Note: the PDK is modified. The flow below ran on IHP SG13G2 with a modified .lib file, in which the cells' delays, pin capacitances and power were randomly rescaled. The results are therefore not those of the original IHP SG13G2. The other PDK files (.lef, .gds, wire RC) are unchanged.

File: config.mk
export PLATFORM = ihp-sg13g2
export DESIGN_NAME = task_graph_mapper
export DESIGN_NICKNAME = d
export VERILOG_FILES = /design/src/rtl/task_graph_mapper.sv
export SDC_FILE = /design/constraint.sdc
export NUM_CORES = 1
export LEC_CHECK = 0
export ABC_AREA = 0
export BUFFER_PORTS_ARGS = -buffer_cell sg13g2_buf_2
export CAP_MARGIN = 20
export CORE_ASPECT_RATIO = 1.25
export CORE_UTILIZATION = 60
export CTS_CLUSTER_SIZE = 4
export DETAILED_ROUTE_END_ITERATION = 8
export LIB_FILES = /design/modified/sg13g2_stdcell_typ_1p20V_25C.lib
export PLACE_DENSITY = 0.89
export SLEW_MARGIN = 15
export SYNTH_ARGS = -nofsm -noshare
export SYNTH_HDL_FRONTEND = slang
export SYNTH_SLANG_ARGS = --single-unit
File: constraint.sdc
create_clock -name clk -period 5 [get_ports clk]
set_input_delay 0.25 -clock clk [delete_from_list [all_inputs] [get_ports clk]]
set_output_delay 0.25 -clock clk [all_outputs]
set_load 0.03 [all_outputs]
File: src/rtl/task_graph_mapper.sv
// Streams an NUM_V x NUM_V adjacency matrix, ranks vertices by total row weight
// (largest first, ties to the lowest index) and assigns them to mesh tiles in rank order.
module task_graph_mapper #(
  parameter int NUM_V  = 4,
  parameter int W      = 32,
  parameter int MESH_X = 2,
  parameter int MESH_Y = 2,
  parameter int SNAKE  = 0,
  localparam int VW = $clog2(NUM_V),
  localparam int TW = $clog2(MESH_X*MESH_Y),
  localparam int SW = W + $clog2(NUM_V)
) (
  input  logic          clk,
  input  logic          rst_b,
  input  logic          in_valid,
  output logic          in_ready,
  input  logic [W-1:0]  in_weight,
  output logic          map_valid,
  input  logic          map_ready,
  output logic [VW-1:0] map_task,
  output logic [TW-1:0] map_tile,
  output logic          root_valid,
  output logic [VW-1:0] root_task,
  output logic          err_self_loop,
  output logic          done
);

  generate
    if (MESH_X*MESH_Y < NUM_V) begin : g_bad_mesh
      $error("task_graph_mapper: mesh has fewer tiles than task vertices");
    end
  endgenerate

  typedef enum logic [1:0] {LOAD, SCAN, EMIT, DONE} state_t;

  localparam logic [VW-1:0] LAST_IDX  = VW'(NUM_V-1);
  localparam logic [VW:0]   LAST_RANK = (VW+1)'(NUM_V-1);
  localparam logic [TW-1:0] LAST_X    = TW'(MESH_X-1);
  localparam logic [TW-1:0] ROW_SPAN  = TW'(MESH_X);

  state_t           r_state, w_state_next;
  logic [VW-1:0]    r_row, r_col, r_scan, r_best, r_root_task;
  logic [SW-1:0]    r_total [NUM_V];
  logic [SW-1:0]    r_best_val;
  logic             r_best_found, r_root_valid, r_err;
  logic [NUM_V-1:0] r_mapped;
  logic [VW:0]      r_rank;
  logic [TW-1:0]    r_tx, r_ty, w_tx_eff;
  logic             w_accept, w_nonzero, w_last_beat, w_last_scan, w_last_rec, w_cand;

  assign w_accept    = in_valid & in_ready;
  assign w_nonzero   = (in_weight != '0);
  assign w_last_beat = (r_row == LAST_IDX) && (r_col == LAST_IDX);
  assign w_last_scan = (r_scan == LAST_IDX);
  assign w_last_rec  = (r_rank == LAST_RANK);
  // Strict '>' while scanning upwards keeps ties on the lowest index.
  assign w_cand = !r_mapped[r_scan] && (!r_best_found || (r_total[r_scan] > r_best_val));

  // Tile coordinates advance with rank; odd rows run right-to-left in snake order.
  assign w_tx_eff = ((SNAKE != 0) && r_ty[0]) ? (LAST_X - r_tx) : r_tx;

  assign map_task      = r_best;
  assign map_tile      = r_ty * ROW_SPAN + w_tx_eff;
  assign root_valid    = r_root_valid;
  assign root_task     = r_root_task;
  assign err_self_loop = r_err;

  always_ff @(posedge clk or posedge rst_b) begin
    if (rst_b) r_state <= LOAD;
    else       r_state <= w_state_next;
  end

  always_comb begin
    w_state_next = r_state;
    in_ready     = 1'b0;
    map_valid    = 1'b0;
    done         = 1'b0;
    case (r_state)
      LOAD: begin
        in_ready = 1'b1;
        if (w_accept && w_last_beat) w_state_next = SCAN;
      end
      SCAN: begin
        if (w_last_scan) w_state_next = EMIT;
      end
      EMIT: begin
        map_valid = 1'b1;
        if (map_ready) w_state_next = w_last_rec ? DONE : SCAN;
      end
      DONE: begin
        done         = 1'b1;
        w_state_next = LOAD;
      end
      default: w_state_next = LOAD;
    endcase
  end

  always_ff @(posedge clk or posedge rst_b) begin
    if (rst_b) begin
      for (int i = 0; i < NUM_V; i++) r_total[i] <= '0;
      r_row        <= '0;
      r_col        <= '0;
      r_scan       <= '0;
      r_best       <= '0;
      r_best_val   <= '0;
      r_best_found <= 1'b0;
      r_root_valid <= 1'b0;
      r_root_task  <= '0;
      r_err        <= 1'b0;
      r_mapped     <= '0;
      r_rank       <= '0;
      r_tx         <= '0;
      r_ty         <= '0;
    end else begin
      case (r_state)
        LOAD: begin
          if (w_accept) begin
            r_total[r_row] <= r_total[r_row] + SW'(in_weight);
            if (w_nonzero && !r_root_valid) begin
              r_root_valid <= 1'b1;
              r_root_task  <= r_row;
            end
            if (w_nonzero && (r_row == r_col)) r_err <= 1'b1;
            if (r_col == LAST_IDX) begin
              r_col <= '0;
              r_row <= (r_row == LAST_IDX) ? '0 : r_row + 1'b1;
            end else begin
              r_col <= r_col + 1'b1;
            end
            if (w_last_beat) r_best_found <= 1'b0;
          end
        end
        SCAN: begin
          if (w_cand) begin
            r_best       <= r_scan;
            r_best_val   <= r_total[r_scan];
            r_best_found <= 1'b1;
          end
          r_scan <= w_last_scan ? '0 : r_scan + 1'b1;
        end
        EMIT: begin
          if (map_ready) begin
            r_mapped[r_best] <= 1'b1;
            r_rank           <= r_rank + 1'b1;
            r_best_found     <= 1'b0;
            if (r_tx == LAST_X) begin
              r_tx <= '0;
              r_ty <= r_ty + 1'b1;
            end else begin
              r_tx <= r_tx + 1'b1;
            end
          end
        end
        DONE: begin
          for (int i = 0; i < NUM_V; i++) r_total[i] <= '0;
          r_row        <= '0;
          r_col        <= '0;
          r_scan       <= '0;
          r_best       <= '0;
          r_best_val   <= '0;
          r_best_found <= 1'b0;
          r_root_valid <= 1'b0;
          r_root_task  <= '0;
          r_err        <= 1'b0;
          r_mapped     <= '0;
          r_rank       <= '0;
          r_tx         <= '0;
          r_ty         <= '0;
        end
        default: ;
      endcase
    end
  end

endmodule

File: ihp-sg13g2_excerpts/config.mk
# From ihp-sg13g2/config.mk (excerpt)
# The design's config.mk overrides what is set with ?=.
export DONT_USE_CELLS += \
sg13g2_lgcp_1 \
sg13g2_sighold \
sg13g2_slgcp_1 \
sg13g2_dfrbp_2
export IO_PLACER_V ?= Metal2
export IO_PLACER_H ?= Metal3
export MIN_ROUTING_LAYER    ?= Metal2
export MAX_ROUTING_LAYER    ?= Metal5
File: ihp-sg13g2_excerpts/tech.lef
# From ihp-sg13g2/lef/sg13g2_tech.lef (excerpt)
LAYER Metal1
  TYPE ROUTING ;
  DIRECTION HORIZONTAL ;
  PITCH 0.42 ;
  WIDTH 0.16 ;
END Metal1
LAYER Metal2
  TYPE ROUTING ;
  DIRECTION VERTICAL ;
  PITCH 0.48 ;
  WIDTH 0.20 ;
END Metal2
LAYER Metal3
  TYPE ROUTING ;
  DIRECTION HORIZONTAL ;
  PITCH 0.42 ;
  WIDTH 0.20 ;
END Metal3
LAYER Metal4
  TYPE ROUTING ;
  DIRECTION VERTICAL ;
  PITCH 0.48 ;
  WIDTH 0.20 ;
END Metal4
LAYER Metal5
  TYPE ROUTING ;
  DIRECTION HORIZONTAL ;
  PITCH 0.42 ;
  WIDTH 0.20 ;
END Metal5
# From ihp-sg13g2/lef/sg13g2_stdcell.lef (excerpt)
SITE CoreSite
  CLASS CORE ;
  SIZE 0.48 BY 3.78 ;
END CoreSite
File: ihp-sg13g2_excerpts/setRC.tcl
# From ihp-sg13g2/setRC.tcl (excerpt)
# kohm/um and pF/um, for estimates until the routed wires are extracted.
set_layer_rc -layer Metal2 -resistance 2.53519E-03 -capacitance 1.69121E-04
set_layer_rc -layer Metal3 -resistance 1.54329E-03 -capacitance 1.82832E-04
set_layer_rc -layer Metal4 -resistance 6.31424E-04 -capacitance 1.66454E-04
set_layer_rc -layer Metal5 -resistance 6.84051E-04 -capacitance 8.57431E-05
set_wire_rc -signal -resistance 2.07259E-03 -capacitance 1.73072E-04
set_wire_rc -clock -resistance 2.48603E-03 -capacitance 1.44812E-04
File: ihp-sg13g2_excerpts/modified/cells.lib
/* modified .lib: these are not the original PDK's values */
/* Excerpt of the modified library that the flow read. It holds, for a selection of cell families,
   the type with the most instances after synthesis of the first run. Some cells of the worst setup
   path after layout of the first run are included. Delay tables are given for some arcs of that
   path, cut to the rows and columns near its slews and loads. Where several tables fit an arc's
   edges, the slowest sets its delay; tables that set no delay on this path are left out. The other
   tables are samples, cut to their first index points. Everything else is left out. */
/* /design/modified/sg13g2_stdcell_typ_1p20V_25C.lib (modified) */
library (sg13g2_stdcell_typ_1p20V_25C) {
  delay_model : table_lookup;
  capacitive_load_unit (1,pf);
  leakage_power_unit : "1pW";
  time_unit : "1ns";
  voltage_unit : "1V";
  nom_voltage : 1.2;
  power_lut_template (POWER_7x7ds1) {
    variable_1 : input_transition_time;
    variable_2 : total_output_net_capacitance;
  }
  lu_table_template (TIMING_DELAY_7x7ds1) {
    variable_1 : input_net_transition;
    variable_2 : total_output_net_capacitance;
  }
  power_lut_template (passive_POWER_7x1ds1) {
    variable_1 : input_transition_time;
  }
  cell (sg13g2_a21oi_1) {
    area : 9.072;
    cell_leakage_power : 111.043;
    pin (Y) {
      direction : "output";
      function : "!((A1*A2)+B1)";
    }
    pin (A1) {
      direction : "input";
      capacitance : 0.00259197;
      rise_capacitance : 0.00256789;
      fall_capacitance : 0.00261605;
    }
    pin (A2) {
      direction : "input";
      capacitance : 0.00262256;
      rise_capacitance : 0.00266241;
      fall_capacitance : 0.00258272;
    }
    pin (B1) {
      direction : "input";
      capacitance : 0.00247533;
      rise_capacitance : 0.00253597;
      fall_capacitance : 0.0024147;
    }
  }
  cell (sg13g2_a22oi_1) {
    area : 10.8486;
    pin (Y) {
      direction : "output";
      function : "!((A1*A2)+(B1*B2))";
      timing () {
        related_pin : "B2";
        timing_sense : negative_unate;
        timing_type : combinational;
        when : "(A1 * !A2)";
        cell_rise (TIMING_DELAY_7x7ds1) {
          index_1 ("0.0186, 0.0966");
          index_2 ("0.001, 0.0234");
          values ( \
            "0.0444779, 0.164976", \
            "0.0698137, 0.197154" \
          );
        }
      }
    }
    pin (A1) {
      direction : "input";
      capacitance : 0.0026691;
      rise_capacitance : 0.00264929;
      fall_capacitance : 0.00268892;
    }
    pin (A2) {
      direction : "input";
      capacitance : 0.00266229;
      rise_capacitance : 0.00270647;
      fall_capacitance : 0.00261812;
    }
    pin (B1) {
      direction : "input";
      capacitance : 0.00261257;
      rise_capacitance : 0.00273054;
      fall_capacitance : 0.0024946;
    }
    pin (B2) {
      direction : "input";
      capacitance : 0.00259324;
      rise_capacitance : 0.00264776;
      fall_capacitance : 0.00253872;
    }
  }
  cell (sg13g2_and3_1) {
    area : 12.7008;
    cell_leakage_power : 187.727;
    pin (X) {
      direction : "output";
      function : "(A*B*C)";
      timing () {
        related_pin : "A";
        timing_sense : positive_unate;
        timing_type : combinational;
        cell_rise (TIMING_DELAY_7x7ds1) {
          index_1 ("0.0186, 0.0966");
          index_2 ("0.001, 0.0234");
          values ( \
            "0.108779, 0.200265", \
            "0.147257, 0.23936" \
          );
        }
      }
    }
    pin (A) {
      direction : "input";
      capacitance : 0.00251036;
      rise_capacitance : 0.00250331;
      fall_capacitance : 0.0025174;
    }
    pin (B) {
      direction : "input";
      capacitance : 0.00248927;
      rise_capacitance : 0.00253096;
      fall_capacitance : 0.00244757;
    }
    pin (C) {
      direction : "input";
      capacitance : 0.00249726;
      rise_capacitance : 0.00255084;
      fall_capacitance : 0.00244367;
    }
  }
  cell (sg13g2_buf_1) {
    area : 7.2576;
    cell_leakage_power : 152.237;
    pin (X) {
      direction : "output";
      function : "A";
      timing () {
        related_pin : "A";
        timing_sense : positive_unate;
        timing_type : combinational;
        cell_rise (TIMING_DELAY_7x7ds1) {
          index_1 ("0.174, 0.3294");
          index_2 ("0.0648, 0.108");
          values ( \
            "0.223298, 0.317033", \
            "0.247882, 0.341507" \
          );
        }
      }
    }
    pin (A) {
      direction : "input";
      capacitance : 0.00192388;
      rise_capacitance : 0.00194882;
      fall_capacitance : 0.00189894;
    }
  }
  cell (sg13g2_dfrbpq_1) {
    area : 48.9888;
    cell_leakage_power : 561.568;
    pin (Q) {
      direction : "output";
      function : "IQ";
      timing () {
        related_pin : "CLK";
        timing_sense : non_unate;
        timing_type : rising_edge;
        cell_rise (TIMING_DELAY_7x7ds1) {
          index_1 ("0.0186, 0.0966");
          index_2 ("0.0648, 0.108, 0.18");
          values ( \
            "0.259291, 0.351339, 0.504705", \
            "0.288477, 0.380586, 0.53405" \
          );
        }
      }
    }
    pin (CLK) {
      direction : "input";
      capacitance : 0.00227114;
      rise_capacitance : 0.00243487;
      fall_capacitance : 0.00208012;
      internal_power () {
        rise_power (passive_POWER_7x1ds1) {
          index_1 ("0.0186, 0.0966, 0.174");
          values ( \
            "0.020547, 0.0198285, 0.0198776" \
          );
        }
      }
    }
    pin (D) {
      direction : "input";
      capacitance : 0.00116409;
      rise_capacitance : 0.00115581;
      fall_capacitance : 0.00117237;
    }
    pin (RESET_B) {
      direction : "input";
      capacitance : 0.00417106;
      rise_capacitance : 0.0041792;
      fall_capacitance : 0.00416427;
    }
    ff (IQ,IQN) {
      clear : "RESET_B'";
      clocked_on : "CLK";
      next_state : "D";
    }
  }
  cell (sg13g2_inv_1) {
    area : 5.4432;
    cell_leakage_power : 108.996;
    pin (Y) {
      direction : "output";
      function : "!(A)";
      timing () {
        related_pin : "A";
        timing_sense : negative_unate;
        timing_type : combinational;
        cell_rise (TIMING_DELAY_7x7ds1) {
          index_1 ("0.0186, 0.0966");
          index_2 ("0.001, 0.0234");
          values ( \
            "0.0302301, 0.124798", \
            "0.0585551, 0.187247" \
          );
        }
      }
    }
    pin (A) {
      direction : "input";
      capacitance : 0.00237998;
      rise_capacitance : 0.00242294;
      fall_capacitance : 0.00233704;
    }
  }
  cell (sg13g2_mux2_2) {
    area : 19.9584;
    pin (X) {
      direction : "output";
      function : "(!S*A0)+(S*A1)";
      timing () {
        related_pin : "S";
        timing_sense : positive_unate;
        timing_type : combinational;
        when : "(!A0 * A1)";
        cell_fall (TIMING_DELAY_7x7ds1) {
          index_1 ("0.0186, 0.0966, 0.174");
          index_2 ("0.001, 0.0468");
          values ( \
            "0.173341, 0.278851", \
            "0.215445, 0.320947", \
            "0.247876, 0.354788" \
          );
        }
      }
    }
    pin (A0) {
      direction : "input";
      capacitance : 0.00302157;
      rise_capacitance : 0.00306459;
      fall_capacitance : 0.00297853;
    }
    pin (A1) {
      direction : "input";
      capacitance : 0.00313404;
      rise_capacitance : 0.00317722;
      fall_capacitance : 0.00309087;
    }
    pin (S) {
      direction : "input";
      capacitance : 0.00549598;
      rise_capacitance : 0.00554657;
      fall_capacitance : 0.00544537;
    }
  }
  cell (sg13g2_mux4_1) {
    area : 38.1024;
    cell_leakage_power : 539.371;
    pin (X) {
      direction : "output";
      function : "(A0*(!S0*!S1))+(A1*(S0*!S1))+(A2*(!S0*S1))+(A3*(S0*S1))";
      internal_power () {
        related_pin : "S1";
        rise_power (POWER_7x7ds1) {
          index_1 ("0.0186, 0.0966");
          index_2 ("0.001, 0.0234");
          values ( \
            "0.0088494, 0.00920545", \
            "0.00919855, 0.0096298" \
          );
        }
      }
    }
    pin (A0) {
      direction : "input";
      capacitance : 0.00303282;
      rise_capacitance : 0.00308021;
      fall_capacitance : 0.00298542;
    }
    pin (A1) {
      direction : "input";
      capacitance : 0.00300812;
      rise_capacitance : 0.0030526;
      fall_capacitance : 0.00296364;
    }
    pin (A2) {
      direction : "input";
      capacitance : 0.00303134;
      rise_capacitance : 0.00307685;
      fall_capacitance : 0.00298584;
    }
    pin (A3) {
      direction : "input";
      capacitance : 0.00309866;
      rise_capacitance : 0.0031429;
      fall_capacitance : 0.00305442;
    }
    pin (S0) {
      direction : "input";
      capacitance : 0.00899117;
      rise_capacitance : 0.0107154;
      fall_capacitance : 0.00726692;
    }
    pin (S1) {
      direction : "input";
      capacitance : 0.00546967;
      rise_capacitance : 0.0055299;
      fall_capacitance : 0.00540945;
    }
  }
  cell (sg13g2_nand3_1) {
    area : 9.072;
    cell_leakage_power : 81.0819;
    pin (Y) {
      direction : "output";
      function : "!(A*B*C)";
      timing () {
        related_pin : "C";
        timing_sense : negative_unate;
        timing_type : combinational;
        cell_fall (TIMING_DELAY_7x7ds1) {
          index_1 ("0.0966, 0.174, 0.3294");
          index_2 ("0.001, 0.0234");
          values ( \
            "0.0754325, 0.203624", \
            "0.090899, 0.227667", \
            "0.112157, 0.26884" \
          );
        }
      }
    }
    pin (A) {
      direction : "input";
      capacitance : 0.00241901;
      rise_capacitance : 0.00244922;
      fall_capacitance : 0.00238879;
    }
    pin (B) {
      direction : "input";
      capacitance : 0.00252797;
      rise_capacitance : 0.00261652;
      fall_capacitance : 0.00243942;
    }
    pin (C) {
      direction : "input";
      capacitance : 0.0025025;
      rise_capacitance : 0.00260421;
      fall_capacitance : 0.0024008;
    }
  }
  cell (sg13g2_nor2_1) {
    area : 7.2576;
    cell_leakage_power : 143.458;
    pin (Y) {
      direction : "output";
      function : "!(A+B)";
      timing () {
        related_pin : "A";
        timing_sense : negative_unate;
        timing_type : combinational;
        cell_rise (TIMING_DELAY_7x7ds1) {
          index_1 ("0.0186, 0.0966");
          index_2 ("0.001, 0.0234");
          values ( \
            "0.0511764, 0.210959", \
            "0.0800449, 0.248929" \
          );
        }
      }
    }
    pin (A) {
      direction : "input";
      capacitance : 0.00234132;
      rise_capacitance : 0.00231938;
      fall_capacitance : 0.00236327;
    }
    pin (B) {
      direction : "input";
      capacitance : 0.00224768;
      rise_capacitance : 0.00230443;
      fall_capacitance : 0.00219091;
    }
  }
  cell (sg13g2_o21ai_1) {
    area : 9.072;
    cell_leakage_power : 165.898;
    pin (Y) {
      direction : "output";
      function : "!((A1+A2)*B1)";
      timing () {
        related_pin : "A2";
        timing_sense : negative_unate;
        timing_type : combinational;
        cell_rise (TIMING_DELAY_7x7ds1) {
          index_1 ("0.0186, 0.0966, 0.174");
          index_2 ("0.001, 0.0234");
          values ( \
            "0.0526354, 0.194728", \
            "0.0791077, 0.226793", \
            "0.0976878, 0.258116" \
          );
        }
      }
      internal_power () {
        related_pin : "B1";
        rise_power (POWER_7x7ds1) {
          index_1 ("0.0186, 0.0966, 0.174");
          index_2 ("0.001, 0.0234");
          values ( \
            "0.00336597, 0.0043867", \
            "0.00306115, 0.00391759", \
            "0.00335585, 0.00363008" \
          );
        }
      }
    }
    pin (A1) {
      direction : "input";
      capacitance : 0.00320297;
      rise_capacitance : 0.00329097;
      fall_capacitance : 0.00311497;
    }
    pin (A2) {
      direction : "input";
      capacitance : 0.00317357;
      rise_capacitance : 0.00335116;
      fall_capacitance : 0.00299598;
    }
    pin (B1) {
      direction : "input";
      capacitance : 0.00304915;
      rise_capacitance : 0.00313464;
      fall_capacitance : 0.00296366;
    }
  }
  cell (sg13g2_or3_1) {
    area : 12.7008;
    cell_leakage_power : 102.415;
    pin (X) {
      direction : "output";
      function : "(A+B+C)";
      timing () {
        related_pin : "A";
        timing_sense : positive_unate;
        timing_type : combinational;
        cell_rise (TIMING_DELAY_7x7ds1) {
          index_1 ("0.0186, 0.0966");
          index_2 ("0.001, 0.0234, 0.039");
          values ( \
            "0.0632653, 0.129553, 0.172389", \
            "0.103333, 0.170007, 0.212804" \
          );
        }
      }
    }
    pin (A) {
      direction : "input";
      capacitance : 0.00233481;
      rise_capacitance : 0.00234433;
      fall_capacitance : 0.00232529;
    }
    pin (B) {
      direction : "input";
      capacitance : 0.00227487;
      rise_capacitance : 0.00230794;
      fall_capacitance : 0.00224179;
    }
    pin (C) {
      direction : "input";
      capacitance : 0.00216277;
      rise_capacitance : 0.00224945;
      fall_capacitance : 0.0020761;
    }
  }
  cell (sg13g2_xnor2_1) {
    area : 14.5152;
    cell_leakage_power : 251.249;
    pin (Y) {
      direction : "output";
      function : "!(A^B)";
      timing () {
        related_pin : "B";
        timing_sense : positive_unate;
        timing_type : combinational;
        when : "A";
        cell_fall (TIMING_DELAY_7x7ds1) {
          index_1 ("0.0966, 0.174");
          index_2 ("0.001, 0.0234, 0.039");
          values ( \
            "0.0977205, 0.185764, 0.245775", \
            "0.117263, 0.206394, 0.266385" \
          );
        }
      }
    }
    pin (A) {
      direction : "input";
      capacitance : 0.0047223;
      rise_capacitance : 0.00475018;
      fall_capacitance : 0.00469442;
    }
    pin (B) {
      direction : "input";
      capacitance : 0.00427418;
      rise_capacitance : 0.00429207;
      fall_capacitance : 0.00425629;
    }
  }
}
Results with the modified .lib:
* The excerpt's cells in the synthesized netlist of the first run *
instances and area
  cell                           count  total area (um^2)
  o21ai_1                        203    1841.6
  dfrbpq_1                       195    9552.8
  nand3_1                        137    1242.9
  buf_1                          90     653.2
  inv_1                          84     457.2
  nor2_1                         69     500.8
  mux4_1                         68     2591.0
  xnor2_1                        66     958.0
  a21oi_1                        57     517.1
  and3_1                         21     266.7
  or3_1                          13     165.1
  a22oi_1                        13     141.0
  mux2_2                         1      20.0
  types not in the excerpt (24)  338    3427.4
  total                          1355   22334.8

* Worst setup path after layout of the first run, arc by arc *
Loads are pin plus wire capacitance. Wire resistance can move a delay away from a plain table lookup.

launch
  path kind = register to register
  clock arrival at the launching flip-flop = 0.2620 ns

arc by arc
  cell      arc     edges       wire delay to the input (ns)  input slew (ns)  fanout  load capacitance (pF)  arc delay (ns)  arrival at the output (ns)
  dfrbpq_1  CLK->Q  rise->rise  0.0000                        0.0221           7       0.0688                 0.2686          0.5306
  buf_1     A->X    rise->rise  0.0006                        0.2169           7       0.0854                 0.2738          0.8049
  buf_1     A->X    rise->rise  0.0015                        0.2733           6       0.0764                 0.2636          1.0699
  mux4_1    S0->X   rise->fall  0.0008                        0.2454           6       0.0267                 0.4900          1.5608
  xnor2_1   B->Y    fall->fall  0.0003                        0.1470           2       0.0124                 0.1557          1.7168
  nor2_1    A->Y    fall->rise  0.0002                        0.0907           3       0.0149                 0.1820          1.8990
  nand3_1   C->Y    rise->fall  0.0003                        0.1734           1       0.0050                 0.1152          2.0145
  a22oi_1   B2->Y   fall->rise  0.0000                        0.0713           1       0.0043                 0.0801          2.0946
  nor2b_1   A->Y    rise->fall  0.0000                        0.0726           7       0.0326                 0.1546          2.2493
  a21o_1    A1->X   fall->fall  0.0009                        0.1351           1       0.0171                 0.1624          2.4127
  a221oi_1  A2->Y   fall->rise  0.0005                        0.0629           7       0.0278                 0.3409          2.7542
  nor3_1    A->Y    rise->fall  0.0004                        0.3624           1       0.0089                 0.1810          2.9355
  nor4_2    B->Y    fall->rise  0.0002                        0.1234           1       0.0089                 0.2259          3.1616
  a21oi_2   A2->Y   rise->fall  0.0002                        0.1696           2       0.0177                 0.1175          3.2793
  mux2_2    S->X    fall->fall  0.0003                        0.0751           4       0.0176                 0.2421          3.5217
  o21ai_1   A2->Y   fall->rise  0.0002                        0.0778           1       0.0065                 0.1085          3.6304

end of the path
  arrival time = 3.6305 ns
  required time = 5.1541 ns
  slack = 1.5236 ns

Results with the modified .lib:
==> results of run 1 <==
-- state kept, by name (all words and copies together) (netlist names), 2 cells and up --
name / cells
r_mapped: 4
r_total: 136
r_col: 2
map_task: 2
r_row: 2
r_tx: 2
r_rank: 3
r_state: 2
r_best_val: 34
r_scan: 2
root_task: 2
-- area by class of cell --
cell class	count	area [um^2]	area share, %
Timing Repair Buffer	191	1470	6.05
Clock inverter	3	16.3	0.0672
Clock buffer	49	1500	6.19
Inverter	84	457	1.88
Sequential cell	195	9550	39.3
Multi-Input combinational cell	964	11300	46.5
-- power breakdown --
part	total, W	internal, W	switching (W)
combinational	0.00449	0.00235	0.00214
clock	0.00153	0.00109	0.000435
sequential	0.00605	0.00570	0.000351
total	0.0121	0.00913	0.00292
-- through the flow --
stage               instances  total power [W]  worst slack, ns
finish                   1486           0.0121             1.52
CTS                      1486           0.0120             1.59
floorplan                1355          0.00961            0.760
global route             1486           0.0125             1.35
detailed placement       1434           0.0104             1.58
global placement         1434           0.0102             1.81
-- final timing paths --
check                                 startpoint                 endpoint
setup / recovery            r_row[0]$_DFFE_PP0P_  r_total[33]$_DFFE_PP0P_
hold / removal                          in_valid     r_col[0]$_DFFE_PP0P_
setup reg to reg            r_row[0]$_DFFE_PP0P_  r_total[33]$_DFFE_PP0P_
hold reg to reg            r_rank[2]$_DFFE_PP0P_    r_rank[2]$_DFFE_PP0P_
max in group asynchronous                  rst_b    r_rank[0]$_DFFE_PP0P_
min in group asynchronous                  rst_b  r_total[47]$_DFFE_PP0P_
-- worst max-delay path: stages (launching register included) --
cell,delay [ns]
sg13g2_dfrbpq_1,0.27
sg13g2_buf_1,0.27
sg13g2_buf_1,0.26
sg13g2_mux4_1,0.49
sg13g2_xnor2_1,0.16
sg13g2_nor2_1,0.18
sg13g2_nand3_1,0.12
sg13g2_a22oi_1,0.08
sg13g2_nor2b_1,0.15
sg13g2_a21o_1,0.16
sg13g2_a221oi_1,0.34
sg13g2_nor3_1,0.18
sg13g2_nor4_2,0.23
sg13g2_a21oi_2,0.12
sg13g2_mux2_2,0.24
sg13g2_o21ai_1,0.11
-- cells in the final DEF, fill, tap and decap left out, drive strengths merged, types with 59 or more instances in the layout --
cell / synthesis / layout
a21oi: 59 / 59
buf: 112 / 240
xnor2: 66 / 66
nand2: 127 / 127
mux4: 68 / 68
nand3: 137 / 137
o21ai: 203 / 203
dfrbpq: 195 / 195
nor2: 71 / 71
inv: 84 / 87
-- layer usage --
metal	vias up	share of wire, %
Metal5	-	0.21
Metal4	7	9.2
Metal3	677	39
Metal2	5351	51
Metal1	5305	-
-- logic make-up after synthesis --
logic type                count (synthesis)  share of synthesized area (%)
and+or+nand+nor                         499                           20.0
DFF                                     195                           42.8
buffers and inverters                   196                           6.59
xor gates and xnor gates                 84                           5.46
AOI/OAI and AO/OA                       311                           13.4
muxes                                    70                           11.8
==> run_results.csv, run 1 <==
group,metric,value,unit
sta,drv_fanout,1,
clock_network,cts_tree,"built",
logic_synthesis,synthesis.yosys.warnings,1,
clock_network,clk-insertion-delay-late,0.26,ns
routing,detailroute.wirelength.metal3,18.4,mm
logic_synthesis,syn_area_per_cell,16.5,um^2
clock_network,cts.sinks,195,
global_route,global_route.peak_usage_layer,"Metal2",
routing,detailroute.wirelength.metal4,4.32,mm
layout,finalCoreUtilization,66.8,%
logic_synthesis,synthesis.area,22300,um^2
power,vdd_ir_drop_max,6140,uV
floorplan,dieArea,52000,um^2
power,power_dens_cells,496,nW/um^2
sta,grt_setup_unrepaired,"no",
logic_synthesis,synthesis_stage_register_bit_count,195,
worst_setup_path,crit_path_end_kind,"register",
place,weighted_congestion_at_the_end_of_routability_driven_global_placement,0.498,
layout,post_route_cells_drive_above_1_share,7.13,%
floorplan,floorplan.die.height,251,um
routing,detail_route.vias_per_cell,7.63,
layout,fillCellCount,1637,
logic_synthesis,most_used_flip_flop_cell_after_synthesis,"sg13g2_dfrbpq_1",
global_route,grt_pass1_vias,10500,
worst_setup_path,worst-endpoint-arrival,3.63,ns
job,max_cap_viol_count,0,
sta,min_period,3.48,ns
logic_synthesis,syn_inst,1355,
global_route,gr-usage-metal3,16.4,%
logic_synthesis,net_count_of_the_mapped_netlist,1391,
clock_network,post_cts_hold_buffer_count,0,
worst_setup_path,required,5.15,ns
sta,maxSlewHeadroom,73.0,%
sta,timing_max_transition_violations_final,0,
floorplan,n_tap_cell,0,
routing,drcViolationCount,0,
sta,setup-tns-final,0,ns
power,total_leakage_power,1410,nW
sta,setup-violations-final,0,
global_route,grt_util_metal2,32.0,%
sta,max_clock_freq,288,MHz
global_route,grt_antenna_before_repair,0,
worst_setup_path,crit_path_start_kind,"register",
layout,n_antenna_cell,0,
run_status,violations,"max-fanout violations",
worst_setup_path,path_max_fanout,7,
sta,finalHoldWorstSlack,0.208,ns
layout,final_net_count,1521,
floorplan,fp.dieW,208,um
global_route,grt_pass1_wl,73.0,mm
logic_synthesis,list_of_most_frequent_post_synthesis_cells,"203 x sg13g2_o21ai_1, 195 x sg13g2_dfrbpq_1, 137 x sg13g2_nand3_1",
logic_synthesis,synth_top_cell_by_area,"sg13g2_dfrbpq_1",
worst_setup_path,worst-setup-path-type,"reg -> reg",
clock_network,ctsHtreeMaxLevel,5,
logic_synthesis,synthTopCellsByArea,"sg13g2_dfrbpq_1 43%, sg13g2_mux4_1 12%, sg13g2_o21ai_1 8.2%",
sta,final.setup_skew,0.00507,ns
min_path,worst_hold_check_path_type,"in -> reg",
floorplan,initial_core_util,61.4,%
logic_synthesis,post_synthesis_cell_type_count,37,
routing,drt_iter0_drc,1023,
routing,vias,11300,
clock_network,cts_setup_buffers,0,
layout,cell_area_after_layout,24300,um^2
clock_network,clk_transition_reported_paths,0.02,ns
global_route,grtUsageTotal,12.0,%
routing,wirelength_metal2,24.0,mm
sta,layout_worst_path_cycle_share,69.5,%
sta,timing_worst_slew_pin_value,0.678,ns
routing,totalWireLength,46.9,mm
worst_setup_path,setup.reg_to_reg.worst_slack,1.52,ns
floorplan,top_level_ports,47,
sta,hold_viol_final,0,
logic_synthesis,yosys.area.top_type_share,42.8,%
place,dpl.hpwl,34.9,mm
clock_network,cts.repair.resized,0,
min_path,hold_path_depth,3,
routing,route.antenna.remaining_nets,0,
routing,drt_pass1_iterations,4,
logic_synthesis,yosysMostFrequentCell,"sg13g2_o21ai_1",
global_route,grt_util_metal4,1.36,%
floorplan,placement_rows,56,
place,placed_cell_area,22800,um^2
floorplan,floorplan.core_area,36400,um^2
place,port-buffer-count,46,
clock_network,clk_root_buffer_cell,"sg13g2_buf_8",
routing,post_drt_wl_per_cell,31.5,um
logic_synthesis,synth.yosys.seq_area_share,42.8,%
global_route,largest_net_degree_at_the_start_of_global_routing,17,
clock_network,numCtsBuffers,49,
run_status,status,"complete, but fails checks",
worst_setup_path,timing.reg2reg.worst_path_depth,15,
layout,area_growth_syn_to_layout,8.85,%
global_route,globalRouteOverflowTotal,0,
clock_network,cts.path.max_buffers,3,
Note: power is estimated with default switching activity, not from simulation.
==> run 2: changes to the inputs <==
--- a/config.mk
+++ b/config.mk
@@ -9,11 +9,11 @@
 export BUFFER_PORTS_ARGS = -buffer_cell sg13g2_buf_2
 export CAP_MARGIN = 20
 export CORE_ASPECT_RATIO = 1.25
-export CORE_UTILIZATION = 60
+export CORE_UTILIZATION = 56
 export CTS_CLUSTER_SIZE = 4
 export DETAILED_ROUTE_END_ITERATION = 8
 export LIB_FILES = /design/modified/sg13g2_stdcell_typ_1p20V_25C.lib
-export PLACE_DENSITY = 0.89
+export PLACE_DENSITY = 0.87
 export SLEW_MARGIN = 15
 export SYNTH_ARGS = -nofsm -noshare
 export SYNTH_HDL_FRONTEND = slang
==> constraint.sdc (replaced) <==
create_clock -name clk -period 3.1 [get_ports clk]
set_input_delay 0.155 -clock clk [delete_from_list [all_inputs] [get_ports clk]]
set_output_delay 0.155 -clock clk [all_outputs]
set_load 0.03 [all_outputs]
Results with the modified .lib:
==> run_results.csv, run 2 (same netlist as run 1, synthesis figures left out) <==
group,metric,value,unit
routing,detail_route.vias_per_cell,7.50,
clock_network,clk_transition_reported_paths,0.02,ns
floorplan,placement_rows,58,
layout,final_cell_mix,"203 x sg13g2_o21ai_1, 195 x sg13g2_dfrbpq_1, 141 x sg13g2_buf_1, 137 x sg13g2_nand3_1, 127 x sg13g2_nand2_1",
sta,setup-tns-final,0,ns
sta,maxSlewHeadroom,80.1,%
floorplan,n_tap_cell,0,
sta,timing_worst_slew_pin_value,0.499,ns
clock_network,cts_tree,"built",
sta,max_clock_freq,343,MHz
layout,final_net_count,1530,
worst_setup_path,worstPathBufferInverterCount,2,
clock_network,clk-insertion-delay-late,0.26,ns
routing,drt_iter0_drc,900,
sta,drv_fanout,1,
layout,area_growth_syn_to_layout,9.25,%
run_status,status,"complete, but fails checks",
global_route,largest_net_degree_at_the_start_of_global_routing,17,
routing,route.antenna.remaining_nets,0,
global_route,grtUsageTotal,11.0,%
global_route,grt_antenna_before_repair,0,
place,port-buffer-count,46,
global_route,globalRouteOverflowTotal,0,
power,power_dens_cells,797,nW/um^2
floorplan,initial_core_util,57.2,%
sta,hold_viol_final,0,
run_status,violations,"max-fanout violations",
sta,timing_max_transition_violations_final,0,
worst_setup_path,worst-endpoint-arrival,3.07,ns
worst_setup_path,path_cells,"buf_1 > mux4_1 > xnor2_1 > or4_1 > a21o_1 > o21ai_1 > a221oi_1 > o21ai_1 > a221oi_1 > o21ai_1 > a21oi_1 > o21ai_1 > buf_1 > nand2_1 > o21ai_1",
layout,largest_register_ffs,136,
layout,n_antenna_cell,0,
sta,final.setup_skew,0.00609,ns
worst_setup_path,required,3.26,ns
layout,top_register,"r_total",
sta,layout_worst_path_cycle_share,94.0,%
global_route,grt_pass1_wl,71.8,mm
worst_setup_path,path_max_fanout,8,
routing,drcViolationCount,0,
clock_network,clk_root_buffer_cell,"sg13g2_buf_8",
min_path,worst_hold_check_path_type,"in -> reg",
clock_network,numCtsBuffers,49,
floorplan,fp.dieW,214,um
worst_setup_path,crit_path_start_kind,"register",
worst_setup_path,timing.critical_path.slowest_cell_delay,0.48,ns
floorplan,floorplan.core_area,39000,um^2
worst_setup_path,crit_path_end_kind,"register",
worst_setup_path,cpMostUsedCell,"sg13g2_o21ai_1",
clock_network,ctsHtreeMaxLevel,5,
floorplan,dieArea,55200,um^2
power,vdd_ir_drop_max,10400,uV
job,max_cap_viol_count,0,
clock_network,cts.sinks,195,
global_route,grt_pass1_vias,10600,
power,total_leakage_power,1680,nW
layout,biggestRegsByFlops,"r_total (136), r_best_val (34), r_mapped (4)",
floorplan,floorplan.die.height,258,um
sta,min_period,2.92,ns
clock_network,cts.path.max_buffers,3,
routing,totalWireLength,45.6,mm
floorplan,top_level_ports,47,
sta,grt_setup_unrepaired,"no",
layout,mostFrequentLayoutCell,"sg13g2_o21ai_1",
place,weighted_congestion_at_the_end_of_routability_driven_global_placement,0.503,
place,placed_cell_area,22900,um^2
sta,setup-violations-final,0,
clock_network,post_cts_hold_buffer_count,0,
routing,post_drt_wl_per_cell,30.5,um
routing,vias,11200,
place,dpl.hpwl,34.6,mm
worst_setup_path,critPathSlowestCell,"sg13g2_mux4_1",
routing,drt_pass1_iterations,5,
worst_setup_path,worst-setup-path-type,"reg -> reg",
worst_setup_path,worst_path_dominant_cell_family,"compound AO/OA/AOI/OAI gates",
layout,post_route_cells_drive_above_1_share,7.96,%
layout,cell_area_after_layout,24400,um^2
-- run 2: changes by cell type in the layout (fill, tap and decap cells not counted), sizes merged --
cell  change
buf       +9
-- run 2: worst reg2reg max path, stage by stage (launching register included) --
cell,delay (ns)
sg13g2_dfrbpq_1,0.26
sg13g2_buf_1,0.30
sg13g2_mux4_1,0.48
sg13g2_xnor2_1,0.12
sg13g2_or4_1,0.18
sg13g2_a21o_1,0.11
sg13g2_o21ai_1,0.08
sg13g2_a221oi_1,0.05
sg13g2_o21ai_1,0.15
sg13g2_a221oi_1,0.15
sg13g2_o21ai_1,0.11
sg13g2_a21oi_1,0.09
sg13g2_o21ai_1,0.41
sg13g2_buf_1,0.20
sg13g2_nand2_1,0.09
sg13g2_o21ai_1,0.05
-- run 2: metal layers --
layer	part of all wire (%)	wire (um)	vias up	global-route usage, %
Metal2	51	23200	5218	29.2
Metal4	9.4	4280	6	1.35
Metal5	0.026	12	-	0
Metal1	-	-	5310	-
Metal3	40	18100	675	15.2
-- run 2: layout make-up --
| type | instances | area, um^2 |
|---|---|---|
| clock buffers | 49 | 1500 |
| repair buffers | 200 | 1560 |
| multi-input cells | 964 | 11300 |
| clock inverters | 3 | 16.3 |
| fillers | 1833 | 14600 |
| inverters | 84 | 459 |
| flip-flops and latches | 195 | 9550 |
-- run 2: path summary, 6_finish.rpt --
path / start / to / slack [ns] / depth (start not counted)
hold reg to reg: r_rank[2]$_DFFE_PP0P_ / r_rank[2]$_DFFE_PP0P_ / 0.23 / 2
max in group asynchronous: rst_b / r_total[132]$_DFFE_PP0P_ / 2.19 / 7
min in group asynchronous: rst_b / r_total[82]$_DFFE_PP0P_ / 0.27 / 3
hold / removal: in_valid / r_col[0]$_DFFE_PP0P_ / 0.13 / 3
setup reg to reg: r_scan[0]$_DFFE_PP0P_ / r_best_val[5]$_DFFE_PP0P_ / 0.18 / 15
setup / recovery: r_scan[0]$_DFFE_PP0P_ / r_best_val[5]$_DFFE_PP0P_ / 0.18 / 15
-- run 2: per-stage QoR --
step	std cells	total power, W	utilization [%]	hold slack (ns)	setup slack (ns)
after floorplan	1355	0.0154	-	0.215	0.846
after global placement	1441	0.0165	58.6	0.226	0.283
after detailed placement	1441	0.0168	58.6	0.229	0.181
after CTS	1493	0.0193	62.5	0.106	0.114
after global routing	1495	0.0202	62.5	0.105	0.0158
final	1495	0.0195	62.5	0.132	0.185
-- run 2: repair_timing --
item                                    4_1_cts  5_1_grt
setup buffers                                 0        2
endpoints found under the setup margin        0        5
resized for setup                             0        1
endpoints found under the hold margin         0        0
-- run 2: power by group --
group	switching [W]	internal, W
sequential	0.000538	0.00919
clock	0.000695	0.00176
combinational	0.00344	0.00383
==> run 3: changes to the inputs <==
--- a/config.mk
+++ b/config.mk
@@ -5,7 +5,7 @@
 export SDC_FILE = /design/constraint.sdc
 export NUM_CORES = 1
 export LEC_CHECK = 0
-export ABC_AREA = 0
+export ABC_AREA = 1
 export BUFFER_PORTS_ARGS = -buffer_cell sg13g2_buf_2
 export CAP_MARGIN = 20
 export CORE_ASPECT_RATIO = 1.25
Results with the modified .lib:
==> run_results.csv, run 3 <==
group,metric,value,unit
sta,hold_viol_final,0,
clock_network,cts.path.max_buffers,3,
layout,final_cell_mix,"360 x sg13g2_nand2_1, 236 x sg13g2_o21ai_1, 194 x sg13g2_dfrbpq_1, 185 x sg13g2_inv_1, 130 x sg13g2_buf_1",
sta,timing_worst_slew_pin_value,0.607,ns
floorplan,top_level_ports,47,
sta,final.setup_skew,0.0103,ns
power,power_dens_cells,778,nW/um^2
logic_synthesis,synthTopCellsByArea,"sg13g2_dfrbpq_1 45%, sg13g2_nand2_1 12%, sg13g2_o21ai_1 10%",
sta,finalHoldWorstSlack,0.111,ns
place,dpl.hpwl,37.4,mm
clock_network,clk-insertion-delay-late,0.27,ns
clock_network,cts.sinks,195,
sta,min_period,2.83,ns
routing,totalWireLength,47.9,mm
power,total_leakage_power,1550,nW
routing,drt_iter0_drc,1114,
routing,detail_route.vias_per_cell,6.77,
floorplan,fp.dieW,209,um
worst_setup_path,cpMostUsedCell,"sg13g2_nand2_2",
logic_synthesis,syn_area_per_cell,13.4,um^2
clock_network,ctsHtreeMaxLevel,5,
sta,max_clock_freq,354,MHz
layout,top_register,"r_total",
routing,drcViolationCount,0,
clock_network,cts_tree,"built",
global_route,largest_net_degree_at_the_start_of_global_routing,17,
layout,largest_register_ffs,136,
floorplan,n_tap_cell,0,
worst_setup_path,critPathSlowestCell,"sg13g2_dfrbpq_1",
global_route,grt_pass1_vias,11100,
floorplan,initial_core_util,56.8,%
logic_synthesis,list_of_most_frequent_post_synthesis_cells,"360 x sg13g2_nand2_1, 236 x sg13g2_o21ai_1, 195 x sg13g2_dfrbpq_1",
global_route,grtUsageTotal,12.0,%
sta,setup-tns-final,0,ns
layout,seqCellArea,9550,um^2
layout,final_net_count,1775,
layout,fillCellCount,1898,
place,port-buffer-count,46,
layout,multiInputGateArea,9920,um^2
worst_setup_path,crit_path_start_kind,"register",
sta,maxSlewHeadroom,75.8,%
place,pre_cts_slack,0.162,ns
worst_setup_path,worst-endpoint-arrival,3.00,ns
layout,post_route_cells_drive_above_1_share,9.60,%
clock_network,post_cts_hold_buffer_count,0,
logic_synthesis,synth_top_cell_by_area,"sg13g2_dfrbpq_1",
worst_setup_path,worst-setup-path-type,"reg -> reg",
layout,area_growth_syn_to_layout,10.6,%
run_status,violations,"max-fanout violations",
place,weighted_congestion_at_the_end_of_routability_driven_global_placement,0.501,
logic_synthesis,synthesis.area,21300,um^2
global_route,globalRouteOverflowTotal,0,
sta,grt_setup_unrepaired,"no",
sta,finalWorstSetupSlack,0.274,ns
logic_synthesis,synthesis_stage_register_bit_count,195,
job,max_cap_viol_count,0,
logic_synthesis,yosysMostFrequentCell,"sg13g2_nand2_1",
clock_network,clk_root_buffer_cell,"sg13g2_buf_8",
worst_setup_path,path_max_fanout,8,
logic_synthesis,synthesis.yosys.warnings,1,
routing,vias,11800,
logic_synthesis,most_used_flip_flop_cell_after_synthesis,"sg13g2_dfrbpq_1",
sta,drv_fanout,1,
routing,route.antenna.remaining_nets,0,
sta,setup-violations-final,0,
run_status,status,"complete, but fails checks",
floorplan,dieArea,52900,um^2
power,vdd_ir_drop_max,16800,uV
sta,layout_worst_path_cycle_share,91.2,%
worst_setup_path,timing.critical_path.slowest_cell_delay,0.15,ns
floorplan,floorplan.die.height,253,um
clock_network,numCtsBuffers,49,
clock_network,clk_transition_reported_paths,0.02,ns
logic_synthesis,net_count_of_the_mapped_netlist,1618,
logic_synthesis,yosys.area.top_type_share,44.9,%
global_route,grt_antenna_before_repair,0,
logic_synthesis,post_synthesis_cell_type_count,34,
floorplan,floorplan.core_area,37400,um^2
worst_setup_path,crit_path_end_kind,"register",
layout,n_antenna_cell,0,
logic_synthesis,synth.yosys.seq_area_share,44.9,%
global_route,grt_pass1_wl,74.9,mm
min_path,worst_hold_check_path_type,"in -> reg",
layout,biggestRegsByFlops,"r_total (136), r_best_val (34), r_mapped (4)",
worst_setup_path,required,3.27,ns
logic_synthesis,syn_inst,1582,
routing,post_drt_wl_per_cell,27.5,um
floorplan,placement_rows,57,
layout,mostFrequentLayoutCell,"sg13g2_nand2_1",
routing,drt_pass1_iterations,4,
sta,timing_max_transition_violations_final,0,
[run 3: cell types whose count changed in the layout (fill, tap and decap cells not counted), moves of 33 or more]
cell / previous run / this run
sg13g2_o21ai_1: 203 / 236
sg13g2_nand3_1: 137 / 86
sg13g2_inv_1: 86 / 185
sg13g2_nand2b_1: 16 / 79
sg13g2_mux4_1: 68 / 0
sg13g2_nand2_2: 0 / 47
sg13g2_nand2_1: 127 / 360
sg13g2_xnor2_1: 66 / 12
[run 3: worst max-delay path: cells and delay by family (launching register included)]
kind,cells,cell delay [ns]
buffers and inverters,4,0.42
AND/OR/NAND/NOR,32,1.91
AO/OA/AOI/OAI,3,0.24
flip-flops,1,0.15
[run 3: final cells by class]
| cell class | count | share of cell area (%) |
|---|---|---|
| clock buffers | 49 | 6.40 |
| clock inverters | 3 | 0.0695 |
| multi-input cells | 1118 | 42.2 |
| repair buffers | 179 | 5.90 |
| inverters | 196 | 4.77 |
| flip-flops and latches | 195 | 40.6 |
[run 3: routing by layer]
| metal | global-route usage, % | wire (um) | up-vias |
|---|---|---|---|
| Metal1 | - | - | 5627 |
| Metal4 | 1.30 | 5200 | 14 |
| Metal3 | 17.4 | 19700 | 757 |
| Metal5 | 0 | 110 | - |
| Metal2 | 31.0 | 22900 | 5382 |
[run 3: power breakdown]
group / switching, W / internal [W]
sequential: 0.000473 / 0.00927
combinational: 0.00328 / 0.00284
clock: 0.000676 / 0.00176
[run 3: final timing paths]
path                                             from                       end  slack, ns  cells after the start
worst max register to register   r_row[1]$_DFFE_PP0P_  r_total[135]$_DFFE_PP0P_       0.27                     39
worst min register to register  r_rank[2]$_DFFE_PP0P_     r_rank[2]$_DFFE_PP0P_       0.22                      1
worst max-delay path             r_row[1]$_DFFE_PP0P_  r_total[135]$_DFFE_PP0P_       0.27                     39
max in group asynchronous                       rst_b   r_total[58]$_DFFE_PP0P_       1.95                      8
min in group asynchronous                       rst_b   r_total[10]$_DFFE_PP0P_       0.14                      2
worst min-delay path                        map_ready    r_state[1]$_DFFE_PP0P_       0.11                      3
[run 3: metrics by stage]
stage               utilization, %  instances  total power [W]  instance area, um^2
finish                        62.8       1740           0.0183                23500
global route                  62.8       1740           0.0190                23500
CTS                           62.7       1734           0.0181                23500
detailed placement            58.6       1682           0.0157                21900
global placement              58.6       1682           0.0155                21900
floorplan                        -       1582           0.0143                21300
[run 3: kinds of logic after synthesis]
group	share of synthesized area [%]
xor gates and xnor gates	2.05
buffers and inverters	8.37
muxes	0.256
AOI/OAI and AO/OA	16.3
DFF	44.9
and+or+nand+nor	28.1
[run 3: what timing repair did]
action | in CTS | in global routing
endpoints found under the setup margin | 0 | 28
setup buffers | 0 | 6
gates resized for setup | 0 | 2
